### src/rtl/kp_pkg.sv
`default_nettype none
// +-------------------------------------------------------------------+
// | kp_pkg : key codes, keypad map and BCD helper for keypad entry    |
// | rev 1.0                                                           |
// +-------------------------------------------------------------------+
package kp_pkg;

  localparam int VAL_W       = 10;
  localparam int MAG_POS_MAX = 511;
  localparam int MAG_NEG_MAX = 512;

  typedef enum logic [3:0] {
    KEY_0     = 4'd0,
    KEY_1     = 4'd1,
    KEY_2     = 4'd2,
    KEY_3     = 4'd3,
    KEY_4     = 4'd4,
    KEY_5     = 4'd5,
    KEY_6     = 4'd6,
    KEY_7     = 4'd7,
    KEY_8     = 4'd8,
    KEY_9     = 4'd9,
    KEY_SIGN  = 4'd10,
    KEY_ENTER = 4'd11,
    KEY_CLR   = 4'd12,
    KEY_BKSP  = 4'd13,
    KEY_NONE  = 4'd15
  } key_t;

  // Nibble k holds the key at index k = row*4+col; index 0 sits in the low nibble.
  localparam logic [63:0] KEYMAP = {
    KEY_NONE, KEY_ENTER, KEY_0, KEY_SIGN,
    KEY_NONE, KEY_9,     KEY_8, KEY_7,
    KEY_BKSP, KEY_6,     KEY_5, KEY_4,
    KEY_CLR,  KEY_3,     KEY_2, KEY_1
  };

  function automatic key_t keymap_lookup(input logic [3:0] idx);
    return key_t'(KEYMAP[{idx, 2'b00} +: 4]);
  endfunction

  function automatic logic [VAL_W-1:0] bcd3_to_bin(input logic [3:0] d2,
                                                   input logic [3:0] d1,
                                                   input logic [3:0] d0);
    return ({6'd0, d2} * 10'd100) + ({6'd0, d1} * 10'd10) + {6'd0, d0};
  endfunction

endpackage
`default_nettype wire

### src/rtl/kp_debounce.sv
`default_nettype none
// +-------------------------------------------------------------------+
// | kp_debounce : per-scan press/release debounce, one event per press|
// | rev 1.0                                                           |
// +-------------------------------------------------------------------+
module kp_debounce
  import kp_pkg::*;
#(
  parameter int DEBOUNCE_SCANS = 4
) (
  input  logic clk,
  input  logic rst_n,
  input  logic scan_done,
  input  key_t code,
  output logic key_evt,
  output key_t key_code
);

  localparam int CNT_W = $clog2(DEBOUNCE_SCANS + 1);
  localparam logic [CNT_W-1:0] CNT_TGT = CNT_W'(DEBOUNCE_SCANS);

  typedef enum logic [0:0] {
    ST_RELEASED = 1'b0,
    ST_PRESSED  = 1'b1
  } db_state_t;

  db_state_t        state;
  key_t             cand;
  logic [CNT_W-1:0] cnt;
  logic [CNT_W-1:0] cnt_next;

  // Saturating run length of the current candidate code.
  always_comb begin
    cnt_next = CNT_W'(1);
    if (code == cand) begin
      cnt_next = (cnt == CNT_TGT) ? cnt : cnt + CNT_W'(1);
    end
  end

  always_ff @(posedge clk or negedge rst_n) begin
    if (!rst_n) begin
      state    <= ST_RELEASED;
      cand     <= KEY_NONE;
      cnt      <= '0;
      key_evt  <= 1'b0;
      key_code <= KEY_NONE;
    end else begin
      key_evt <= 1'b0;
      if (scan_done) begin
        cand <= code;
        cnt  <= cnt_next;
        case (state)
          ST_RELEASED: begin
            if (code != KEY_NONE && cnt_next >= CNT_TGT) begin
              key_evt  <= 1'b1;
              key_code <= code;
              state    <= ST_PRESSED;
              cand     <= KEY_NONE;
              cnt      <= '0;
            end
          end
          ST_PRESSED: begin
            if (code == KEY_NONE && cnt_next >= CNT_TGT) begin
              state <= ST_RELEASED;
              cand  <= KEY_NONE;
              cnt   <= '0;
            end
          end
          default: state <= ST_RELEASED;
        endcase
      end
    end
  end

endmodule
`default_nettype wire

### src/rtl/keypad_entry_scanner.sv
`default_nettype none
// +-------------------------------------------------------------------+
// | keypad_entry_scanner : 4x4 keypad scan, debounce, signed entry    |
// | rev 1.0                                                           |
// +-------------------------------------------------------------------+
module keypad_entry_scanner
  import kp_pkg::*;
#(
  parameter int SCAN_DIV       = 250,
  parameter int DEBOUNCE_SCANS = 4,
  parameter int MAX_DIGITS     = 3
) (
  input  logic             clk,
  input  logic             rst_n,
  input  logic [3:0]       row_in,
  output logic [3:0]       col_drive,
  output logic [VAL_W-1:0] live_mag,
  output logic             live_neg,
  output logic [VAL_W-1:0] value_out,
  output logic             value_valid,
  output logic             entry_err
);

  localparam int DIV_W = $clog2(SCAN_DIV);
  localparam int DIG_W = 4 * MAX_DIGITS;
  localparam int N_W   = $clog2(MAX_DIGITS + 1);

  logic [3:0]       row_meta;
  logic [3:0]       row_sync;
  logic [DIV_W-1:0] div_cnt;
  logic [1:0]       col;
  logic [15:0]      snapshot;
  logic             scan_done;
  logic             slot_last;

  logic [4:0]       key_cnt;
  logic [3:0]       hit_idx;
  key_t             scan_code;

  logic             key_evt;
  key_t             key_code;

  logic [DIG_W-1:0] digits;
  logic [DIG_W-1:0] digits_nxt;
  logic [N_W-1:0]   n;
  logic [N_W-1:0]   n_nxt;
  logic             neg_nxt;
  logic             commit;
  logic             reject;
  logic [VAL_W-1:0] cur_mag;
  logic [VAL_W-1:0] signed_val;
  logic             mag_ok;

  assign slot_last = (div_cnt == DIV_W'(SCAN_DIV - 1));

  always_ff @(posedge clk or negedge rst_n) begin
    if (!rst_n) begin
      row_meta  <= 4'hF;
      row_sync  <= 4'hF;
      div_cnt   <= '0;
      col       <= 2'd0;
      col_drive <= 4'b1110;
      snapshot  <= '0;
      scan_done <= 1'b0;
    end else begin
      row_meta  <= row_in;
      row_sync  <= row_meta;
      scan_done <= 1'b0;
      if (slot_last) begin
        div_cnt   <= '0;
        col       <= col + 2'd1;
        col_drive <= {col_drive[2:0], col_drive[3]};
        // Stored active-high: bit 4*col+row set means that key is down.
        snapshot[{col, 2'b00} +: 4] <= ~row_sync;
        scan_done <= (col == 2'd3);
      end else begin
        div_cnt <= div_cnt + DIV_W'(1);
      end
    end
  end

  // Snapshot is column-major, the keymap is row-major: swap the index halves.
  always_comb begin
    key_cnt   = 5'd0;
    hit_idx   = 4'd0;
    scan_code = KEY_NONE;
    for (int i = 0; i < 16; i++) begin
      if (snapshot[i]) begin
        key_cnt = key_cnt + 5'd1;
        hit_idx = 4'(i);
      end
    end
    if (key_cnt == 5'd1) begin
      scan_code = keymap_lookup({hit_idx[1:0], hit_idx[3:2]});
    end
  end

  kp_debounce #(
    .DEBOUNCE_SCANS(DEBOUNCE_SCANS)
  ) u_debounce (
    .clk      (clk),
    .rst_n    (rst_n),
    .scan_done(scan_done),
    .code     (scan_code),
    .key_evt  (key_evt),
    .key_code (key_code)
  );

  assign cur_mag    = bcd3_to_bin(digits[11:8], digits[7:4], digits[3:0]);
  assign signed_val = live_neg ? (~cur_mag + VAL_W'(1)) : cur_mag;
  assign mag_ok     = live_neg ? (cur_mag <= VAL_W'(MAG_NEG_MAX))
                               : (cur_mag <= VAL_W'(MAG_POS_MAX));

  always_comb begin
    digits_nxt = digits;
    n_nxt      = n;
    neg_nxt    = live_neg;
    commit     = 1'b0;
    reject     = 1'b0;
    if (key_evt) begin
      case (key_code)
        KEY_SIGN: neg_nxt = ~live_neg;
        KEY_CLR: begin
          digits_nxt = '0;
          n_nxt      = '0;
          neg_nxt    = 1'b0;
        end
        KEY_BKSP: begin
          if (n != '0) begin
            digits_nxt = {4'h0, digits[DIG_W-1:4]};
            n_nxt      = n - N_W'(1);
          end
        end
        KEY_ENTER: begin
          if (mag_ok) begin
            commit     = 1'b1;
            digits_nxt = '0;
            n_nxt      = '0;
            neg_nxt    = 1'b0;
          end else begin
            reject = 1'b1;
          end
        end
        KEY_NONE: ;
        default: begin
          if (n < N_W'(MAX_DIGITS)) begin
            digits_nxt = {digits[DIG_W-5:0], key_code};
            n_nxt      = n + N_W'(1);
          end
        end
      endcase
    end
  end

  always_ff @(posedge clk or negedge rst_n) begin
    if (!rst_n) begin
      digits      <= '0;
      n           <= '0;
      live_neg    <= 1'b0;
      live_mag    <= '0;
      value_out   <= '0;
      value_valid <= 1'b0;
      entry_err   <= 1'b0;
    end else begin
      digits      <= digits_nxt;
      n           <= n_nxt;
      live_neg    <= neg_nxt;
      live_mag    <= bcd3_to_bin(digits_nxt[11:8], digits_nxt[7:4], digits_nxt[3:0]);
      value_valid <= commit;
      entry_err   <= reject;
      if (commit) begin
        value_out <= signed_val;
      end
    end
  end

endmodule
`default_nettype wire
### config.mk
export PLATFORM = asap7
export DESIGN_NAME = keypad_entry_scanner
export DESIGN_NICKNAME = d
export VERILOG_FILES = /design/src/rtl/kp_pkg.sv /design/src/rtl/kp_debounce.sv /design/src/rtl/keypad_entry_scanner.sv
export SDC_FILE = /design/constraint.sdc
export NUM_CORES = 1
export LEC_CHECK = 0
export ABC_CLOCK_PERIOD_IN_PS = 1340
export BUFFER_PORTS_ARGS = -buffer_cell BUFx2_ASAP7_75t_R
export CAP_MARGIN = 25
export CELL_PAD_IN_SITES_DETAIL_PLACEMENT = 0
export CELL_PAD_IN_SITES_GLOBAL_PLACEMENT = 1
export CORE_ASPECT_RATIO = 1.5
export CORE_MARGIN = 1
export CORE_UTILIZATION = 45
export CORNER = WC
export DETAILED_ROUTE_END_ITERATION = 16
export PLACE_DENSITY = 0.77
export SLEW_MARGIN = 10
export SYNTH_ARGS = -nofsm -noshare
export SYNTH_HDL_FRONTEND = slang
export SYNTH_SLANG_ARGS = --single-unit
### constraint.sdc
# times in ps, capacitances in fF
create_clock -name clk -period 1340 [get_ports clk]
set_input_delay 201 -clock clk [delete_from_list [all_inputs] [get_ports clk]]
set_output_delay 201 -clock clk [all_outputs]
set_load 5 [all_outputs]
==> metrics.cfg, run 1 <==
[run_status]
status = finished, violations left
failed_checks = setup timing

[sta]
finalMaxSlewViolations = 0
grt_setup_unrepaired = true
worst_pin_slew_ps = 247
hold-worst-slack_ps = 66.9
fin_ws_ps = -27.3
finalSetupTns_ps = -71.1
slew_headroom = 0.229
skew_ps = 7.52
setup_viol = 4
min_period_ps = 1367
clock.fmax_ghz = 0.731
hold_viol = 0
finalCritPeriodShare = 1.02

[finish]
antennaDiodeCount = 0
area_growth_pct = 13.5
fillers = 1310
layout.nets = 984
regArea_um2 = 33.4
drive_gt1_frac = 0.359
multi_input_area_um2 = 63.4

[synth]
synth_cells = 804
synth-seq-area-share = 0.318
ys_warn_count = 1
ys.flop_type = DFFASRHQNx1
yosys.area.top_type = DFFASRHQNx1
synth_most_common_cell = INVx1
synth_top_area_share = 0.318
yosysUniqueCellTypes = 43
synthesis.area_um2 = 105
synth.area.top_cells = DFFASRHQNx1, AO21x1, OA21x2
synth-seq-cells = 88
syn_avg_cell_area_um2 = 0.131
synthTopCellsByCount = INVx1, DFFASRHQNx1, AO21x1
async_flop_share = 1.00

[critical_path]
crit_top_cell = FAx1
cpPeakStageDelay_ps = 105
critical_path_cell_count = 27
critical_path.startpoint_type = register
crit_buf_inv = 5
arrival_ps = 1437
cpLargestDelayFamily = compound AO/OA/AOI/OAI gates
ff2ff_path_depth = 27
crit_path_end_kind = register
critPathKind = register to register
path_max_fanout = 3
cp_slowest_cell = FAx1
ff2ff_setup_slack_ps = -27
required_ps = 1410

[route]
drt-initial-drc-count = 112
dr.pass1.iters = 3
ant_nets = 0
drc = 0
drt_wl_total_mm = 1.92
vias = 7331
via_per_inst = 6.65
wl_per_cell_um = 1.74

[clocking]
clk_path_buf_depth = 2
cts-root-buf = BUFx4
cts_tree = done
clk_latency_ps = 99
path_clk_slew_ps = 43
ctsHoldBuffers = 0
cts_made_buffers = 9
htreeDepth = 3
cts_sinks = 88

[die]
rows = 68
die_area_um2 = 300
initial_utilization = 0.460
coreArea_um2 = 228
chipWidth_um = 14.5
io_pins = 33
die_y_um = 20.7

[placed_design]
port_buffers = 32
post-dp-hpwl_mm = 1.48
gp_congestion = 0.559

[power_and_ir_drop]
leakage_nw = 1650
p_per_area_nw_per_um2 = 626
peakVddDrop_mv = 0.356

[worst_hold_path]
whs_path_depth = 1
hold_class = register to register

[global_routing]
grt_pass1_vias = 6951
grt_use_total = 0.0806
grt_overflow = 0
grt_max_degree = 60
grt_pass1_wl_mm = 3.22

[run]
drv_cap = 0

-- power breakdown --
| part | internal, mW | total, mW | switching (mW) |
|---|---|---|---|
| sequential | 0.0348 | 0.0352 | 0.000227 |
| clock | 0.0120 | 0.0351 | 0.0231 |
| combinational | 0.000229 | 0.00430 | 0.00261 |
| total | 0.0470 | 0.0746 | 0.0259 |
-- layout by cell type (no fill, tap or decap), types with 4 or more instances in the layout --
cell type / count
AND2x2: 26
AND2x4: 5
AND3x1: 38
AND4x1: 7
AO211x2: 7
AO21x1: 77
AO22x1: 8
AO32x1: 6
AOI211x1: 6
AOI21x1: 16
BUFx2: 92
BUFx3: 10
BUFx4: 10
DFFASRHQNx1: 88
FAx1: 16
INVx1: 94
INVx2: 9
INVx3: 4
MAJx2: 13
NAND2x1: 53
NOR2x1: 25
NOR3x1: 4
OA211x2: 17
OA21x2: 59
OA22x2: 13
OAI21x1: 21
OAI22x1: 5
OR2x2: 20
OR3x1: 40
OR4x1: 9
TIEHIx1: 88
XNOR2x1: 8
XNOR2x2: 32
XOR2x2: 11
-- final timing paths --
kind	start	end
setup / recovery	digits[6]$_DFF_PN0_	live_mag[8]$_DFF_PN0_
hold / removal	row_meta[2]$_DFF_PN1_	row_sync[2]$_DFF_PN1_
max in group asynchronous	rst_n	row_sync[3]$_DFF_PN1_
min in group asynchronous	rst_n	snapshot[2]$_DFFE_PN0P_
setup reg to reg	digits[6]$_DFF_PN0_	live_mag[8]$_DFF_PN0_
hold reg to reg	row_meta[2]$_DFF_PN1_	row_sync[2]$_DFF_PN1_
-- kinds of logic (layout without fill, tap and decap cells) --
group,Yosys count,in the layout,share of synthesized area
compound gates,246,246,0.267
fa+ha+maj,29,29,0.0474
simple gates,237,238,0.207
xor+xnor,51,51,0.0790
other cells,1,88,0.000417
flops,88,88,0.318
buf+inv,152,227,0.0820
-- sequential cells by signal (all words and copies together) (netlist names), 2 cells and up --
name                 flops
digits                  12
div_cnt                  8
u_debounce.cand          4
live_mag                 9
snapshot                16
value_out               10
col                      2
row_sync                 4
u_debounce.key_code      4
row_meta                 4
u_debounce.cnt           3
col_drive                4
n                        2
-- routing by layer --
metal,GRT usage,wire length [um],vias to the layer above
M1,-,-,2921
M2,0.161,680,4158
M3,0.191,1110,225
M4,0.0166,99,27
M5,0.0175,28,0
M6,0,0,0
M7,0,0,-
-- worst reg2reg max path, stage delays in order, from the launching register on --
cell,delay (ps)
DFFASRHQNx1,103
XOR2x2,63
FAx1,106
FAx1,59
INVx1,36
BUFx3,37
MAJx2,44
OA22x2,43
OA21x2,38
OA21x2,35
OA22x2,44
FAx1,54
BUFx3,38
NOR2x1,18
OA211x2,63
AO21x1,41
AND2x4,35
OAI22x1,34
FAx1,77
INVx1,27
AND3x2,50
FAx1,38
BUFx3,41
OA211x2,47
OA33x2,65
MAJx2,46
AO21x1,37
XNOR2x1,20
-- per-stage QoR --
step | worst slack (ps) | utilization | total power [mW] | instances | instance area [um^2]
floorplan | -145 | - | 0.0390 | 891 | 109
global placement | -76.5 | 0.508 | 0.0406 | 1073 | 116
detailed placement | -71.4 | 0.508 | 0.0406 | 1073 | 116
CTS | -49.2 | 0.518 | 0.0755 | 1096 | 118
global route | -72.6 | 0.523 | 0.0780 | 1103 | 119
finish | -27.3 | 0.523 | 0.0746 | 1103 | 119
-- cell type report --
type,instances,share of cell area
Multi-Input combinational cell,564,0.532
Sequential cell,88,0.280
Timing Repair Buffer,105,0.0669
Inverter,106,0.0407
Tap cell,136,0.0333
Tie cell,88,0.0323
Clock buffer,9,0.00771
Clock inverter,7,0.00734
-- what timing repair did --
item	CTS	global route
pin swaps	15	29
gates resized for setup	4	14
cloned	0	1
setup buffers	7	6
setup endpoints to repair	17	16
No activity file was read; power rests on OpenSTA's default activity.
==> inputs of run 2 (changes only) <==
--- a/config.mk
+++ b/config.mk
@@ -5,7 +5,7 @@
 export SDC_FILE = /design/constraint.sdc
 export NUM_CORES = 1
 export LEC_CHECK = 0
-export ABC_CLOCK_PERIOD_IN_PS = 1340
+export ABC_CLOCK_PERIOD_IN_PS = 1710
 export BUFFER_PORTS_ARGS = -buffer_cell BUFx2_ASAP7_75t_R
 export CAP_MARGIN = 25
 export CELL_PAD_IN_SITES_DETAIL_PLACEMENT = 0
@@ -15,7 +15,7 @@
 export CORE_UTILIZATION = 45
 export CORNER = WC
 export DETAILED_ROUTE_END_ITERATION = 16
-export PLACE_DENSITY = 0.77
+export PLACE_DENSITY = 0.74
 export SLEW_MARGIN = 10
 export SYNTH_ARGS = -nofsm -noshare
 export SYNTH_HDL_FRONTEND = slang
==> constraint.sdc (replaced) <==
# times in ps, capacitances in fF
create_clock -name clk -period 1710 [get_ports clk]
set_input_delay 256.5 -clock clk [delete_from_list [all_inputs] [get_ports clk]]
set_output_delay 256.5 -clock clk [all_outputs]
set_load 5 [all_outputs]
==> run 2 against run 1 <==
Largest power group is now the clock network. The run now ends clean. Count of clock-buffer cells in the layout unchanged. Register-to-register slack improved by 190 ps. Critical path depth unchanged. Die area is the same. Hold slack got worse by 3.5 ps. Clock skew grew 0.44 ps. Combinational power down 17%.
==> metrics.cfg, run 2 (synthesis results as in run 1) <==
[route]
dr.pass1.iters = 4
drt-initial-drc-count = 158
wl_m3_mm = 1.12
ant_nets = 0
via_per_inst = 6.94
drc = 0
drt_wl_total_mm = 1.95
vias = 7209
wl_per_cell_um = 1.87
m2_length_um = 711
wl_m4_um = 86

[global_routing]
grt_pass1_vias = 6777
grt_use_total = 0.0806
grt_max_degree = 53
grt_overflow = 0
grt_pass1_wl_mm = 3.22

[critical_path]
ff2ff_path_depth = 27
critPathKind = register to register
rr_endpoint = live_mag[9]$_DFF_PN0_
crit_path_end_kind = register
crit_buf_inv = 5
cpLargestDelayFamily = adder cells
cp_slowest_cell = FAx1
arrival_ps = 1621
ff2ff_setup_slack_ps = 161
timing.rr.start = digits[2]$_DFF_PN0_
required_ps = 1783
critical_path_cell_count = 27
path_max_fanout = 12
critical_path.startpoint_type = register
crit_top_cell = FAx1
cpPeakStageDelay_ps = 158

[placed_design]
post-dp-hpwl_mm = 1.49
gp_congestion = 0.569
port_buffers = 32
place_inst = 1023
detailed_place.area_um2 = 112

[clocking]
cts_sinks = 88
path_clk_slew_ps = 47
clk_latency_ps = 99
cts_made_buffers = 9
ctsHoldBuffers = 0
htreeDepth = 3
cts_tree = done
cts_setup_buffers = 0
ctsResizeCount = 0
clk_path_buf_depth = 2
cts-root-buf = BUFx4

[worst_hold_path]
whs_path_depth = 1
holdPathEnd = row_sync[2]$_DFF_PN1_
hp-start = row_meta[2]$_DFF_PN1_
hold_class = register to register

[finish]
drive_gt1_frac = 0.305
final_common_cell = INVx1
final_cell_mix = INVx1, DFFASRHQNx1, TIEHIx1, AO21x1, OA21x2
layout.nets = 920
fin_area_um2 = 114
top_register = snapshot
instances_no_fill = 1039
area_growth_pct = 8.61
largest_reg_flops = 16
reg_top3 = snapshot (16), digits (12), value_out (10)
antennaDiodeCount = 0

[sta]
finalSetupTns_ps = 0
finalCritPeriodShare = 0.906
min_period_ps = 1549
skew_ps = 7.96
finalMaxSlewViolations = 0
grt_setup_unrepaired = false
hold_viol = 0
worst_pin_slew_ps = 221
slew_headroom = 0.310
clock.fmax_ghz = 0.646
setup_viol = 0

[power_and_ir_drop]
leakage_nw = 1510
p_per_area_nw_per_um2 = 518
finalPower_mw = 0.0591
peakVddDrop_mv = 0.236

[die]
die_area_um2 = 300
initial_utilization = 0.460
chipWidth_um = 14.5
die_y_um = 20.7
io_pins = 33
coreArea_um2 = 228
rows = 68

[run_status]
status = completed

[run]
drv_cap = 0

## run 2: how the worst max path moves through the flow
stage                            startpoint                                  to  slack (ps)
CTS                     digits[2]$_DFF_PN0_               live_mag[9]$_DFF_PN0_         162
global placement        digits[2]$_DFF_PN0_               live_mag[9]$_DFF_PN0_         188
finish                  digits[2]$_DFF_PN0_               live_mag[9]$_DFF_PN0_         161
detailed placement      digits[2]$_DFF_PN0_               live_mag[9]$_DFF_PN0_         170
floorplan           snapshot[3]$_DFFE_PN0P_  u_debounce.key_code[2]$_DFFE_PN1P_         216
global route            digits[2]$_DFF_PN0_               live_mag[9]$_DFF_PN0_          92
## run 2: layout make-up
class / instances / area (um^2)
inverter: 106 / 4.78
timing repair buffer: 42 / 3.11
clock inverter: 7 / 1.06
tie: 88 / 3.85
tap: 136 / 3.97
sequential: 88 / 33.4
clock buffer: 9 / 0.919
fill: 1219 / 114
multi-input combinational: 563 / 63.0
## run 2: routing by layer
layer | vias up | part of all wire | global-route usage
M7 | - | 0 | 0
M2 | 4134 | 0.37 | 0.166
M1 | 2796 | - | -
M6 | 0 | 0 | 0
M3 | 253 | 0.58 | 0.188
M5 | 0 | 0.015 | 0.0171
M4 | 26 | 0.044 | 0.0158
## run 2: power breakdown
part / leakage [nW] / total [mW] / internal [mW] / switching (mW)
sequential: 167 / 0.0276 / 0.0273 / 0.000182
combinational: 1310 / 0.00355 / 0.000191 / 0.00205
clock: 25.4 / 0.0279 / 0.00936 / 0.0185
## run 2: stage by stage
| step | worst slack, ps | hold slack [ps] | util |
|---|---|---|---|
| final | 161 | 63.4 | 0.500 |
| after global routing | 92.2 | 66.6 | 0.500 |
| after CTS | 162 | 65.2 | 0.500 |
| after detailed placement | 170 | 68.3 | 0.491 |
| after global placement | 188 | 68.3 | 0.491 |
| after floorplan | 216 | 67.2 | - |
==> inputs of run 3 (changes only) <==
--- a/config.mk
+++ b/config.mk
@@ -15,6 +15,7 @@
 export CORE_UTILIZATION = 45
 export CORNER = WC
 export DETAILED_ROUTE_END_ITERATION = 16
+export MAX_ROUTING_LAYER = M5
 export PLACE_DENSITY = 0.74
 export SLEW_MARGIN = 10
 export SYNTH_ARGS = -nofsm -noshare
==> constraint.sdc (replaced) <==
# times in ps, capacitances in fF
create_clock -name clk -period 1710 [get_ports clk]
set_input_delay 0 -clock clk [delete_from_list [all_inputs] [get_ports clk]]
set_output_delay 0 -clock clk [all_outputs]
set_load 5 [all_outputs]
==> run 3 against run 2 <==
Critical endpoint unchanged. Clock skew grew 1.2 ps. Non-clock buffer count grew 24. Highest routed layer unchanged. Worst setup slack gained 1.2 ps. Utilization grew 0.81 points. Sequential share of layout area shrank 0.47 points. Global-route usage grew 2.6 points. Critical path depth is the same. Flip-flop and latch count is the same. Fmax is essentially flat. Routed wire length grew 2.8%. Via count grew 1.4%. Combinational power grew 24%.
==> metrics.cfg, run 3 (synthesis results as in run 1) <==
[global_routing]
grt_pass1_vias = 6876
grt_overflow = 0
grt_pass1_wl_mm = 3.26
grt_max_degree = 52
grt_use_total = 0.107

[clocking]
cts_made_buffers = 9
cts_sinks = 88
cts_tree = done
clk_latency_ps = 100
cts_setup_buffers = 0
cts-root-buf = BUFx4
htreeDepth = 3
ctsHoldBuffers = 24
clk_path_buf_depth = 2
path_clk_slew_ps = 44

[critical_path]
ff2ff_path_depth = 27
crit_path_end = live_mag[9]$_DFF_PN0_
arrival_ps = 1621
timing.rr.start = digits[2]$_DFF_PN0_
critical_path.startpoint_type = register
cpPeakStageDelay_ps = 161
critPathKind = register to register
startpoint = digits[2]$_DFF_PN0_
cp_slowest_cell = FAx1
path_max_fanout = 5
rr_endpoint = live_mag[9]$_DFF_PN0_
crit_top_cell = FAx1
ff2ff_setup_slack_ps = 163
crit_path_end_kind = register
required_ps = 1783

[route]
via_per_inst = 6.88
vias = 7313
drt_wl_total_mm = 2.00
ant_nets = 0
drc = 0
drt-initial-drc-count = 155
dr.pass1.iters = 4
wl_per_cell_um = 1.88

[sta]
finalSetupTns_ps = 0
fin_ws_ps = 163
hold-worst-slack_ps = 14.2
skew_ps = 9.15
finalCritPeriodShare = 0.905
worst_pin_slew_ps = 179
hold_viol = 0
finalMaxSlewViolations = 0
slew_headroom = 0.440
setup_viol = 0
grt_setup_unrepaired = false
clock.fmax_ghz = 0.646
min_period_ps = 1547

[run]
drv_cap = 0

[die]
chipWidth_um = 14.5
io_pins = 33
coreArea_um2 = 228
rows = 68
die_y_um = 20.7
die_area_um2 = 300
initial_utilization = 0.460

[finish]
reg_top3 = snapshot (16), digits (12), value_out (10)
final_common_cell = INVx1
fillers = 1237
area_growth_pct = 10.4
top_register = snapshot
layout.nets = 944
largest_reg_flops = 16
final_cell_mix = INVx1, DFFASRHQNx1, TIEHIx1, AO21x1, BUFx2
antennaDiodeCount = 0
fin_util = 0.508
drive_gt1_frac = 0.323

[worst_hold_path]
hold_class = input port to asynchronous set/reset pin

[power_and_ir_drop]
peakVddDrop_mv = 0.251
p_per_area_nw_per_um2 = 514
leakage_nw = 1530
finalPower_mw = 0.0596

[placed_design]
post-dp-hpwl_mm = 1.52
gp_congestion = 0.612
place_ws_ps = 163
port_buffers = 32

[run_status]
status = completed

run 3: cell count changes in the layout (fill, tap and decap cells not counted), sizes merged:
cell	before	now
BUF	51	75
run 3: stage by stage:
step           instance area [um^2]  instances
2_1_floorplan                   109        891
3_5_place_dp                    112       1023
4_1_cts                         116       1063
6_report                        116       1063
5_1_grt                         116       1063
3_3_place_gp                    112       1023
run 3: worst min path at each step:
| stage | slack (ps) | endpoint | startpoint | depth (start not counted) |
|---|---|---|---|---|
| after global routing | 14 | u_debounce.cnt[1]$_DFFE_PN0P_ | rst_n | 5 |
| after global placement | 7 | row_meta[0]$_DFF_PN1_ | row_in[0] | 1 |
| after CTS | 16 | u_debounce.cnt[1]$_DFFE_PN0P_ | rst_n | 5 |
| after detailed placement | 7 | row_meta[1]$_DFF_PN1_ | row_in[1] | 1 |
| final | 14 | u_debounce.cnt[1]$_DFFE_PN0P_ | rst_n | 5 |
| after floorplan | -43 | col_drive[1]$_DFFE_PN1P_ | rst_n | 0 |
run 3: critical path, delay by kind of cell, from the launching register on:
| kind | cells | cell delay (ps) |
|---|---|---|
| compound gates | 11 | 460 |
| simple gates | 4 | 200 |
| xor+xnor | 1 | 32 |
| fa+ha+maj | 6 | 539 |
| buf+inv | 5 | 153 |
| flops | 1 | 134 |
run 3: per-layer routing:
layer	up-vias	global-route usage	wire, um
M4	33	0.0161	99
M5	0	0.0201	42
M1	2837	-	-
M2	4186	0.168	714
M6	0	-	0
M3	257	0.189	1140
M7	-	-	0
run 3: report_power, final:
| group | total (mW) | leakage, nW | internal (mW) | switching, mW |
|---|---|---|---|---|
| Clock | 0.0276 | 25.4 | 0.00937 | 0.0182 |
| Sequential | 0.0276 | 167 | 0.0273 | 0.000178 |
| Combinational | 0.00440 | 1340 | 0.000786 | 0.00227 |
run 3: area by class of cell:
type	count	area, um^2	area share
repair buffers	66	4.96	0.0428
clock inverters	7	1.06	0.00919
clock buffers	9	0.919	0.00793
inverters	106	4.78	0.0413
multi-input cells	563	63.0	0.543
well taps	136	3.97	0.0342
flip-flops and latches	88	33.4	0.288
tie cells	88	3.85	0.0332
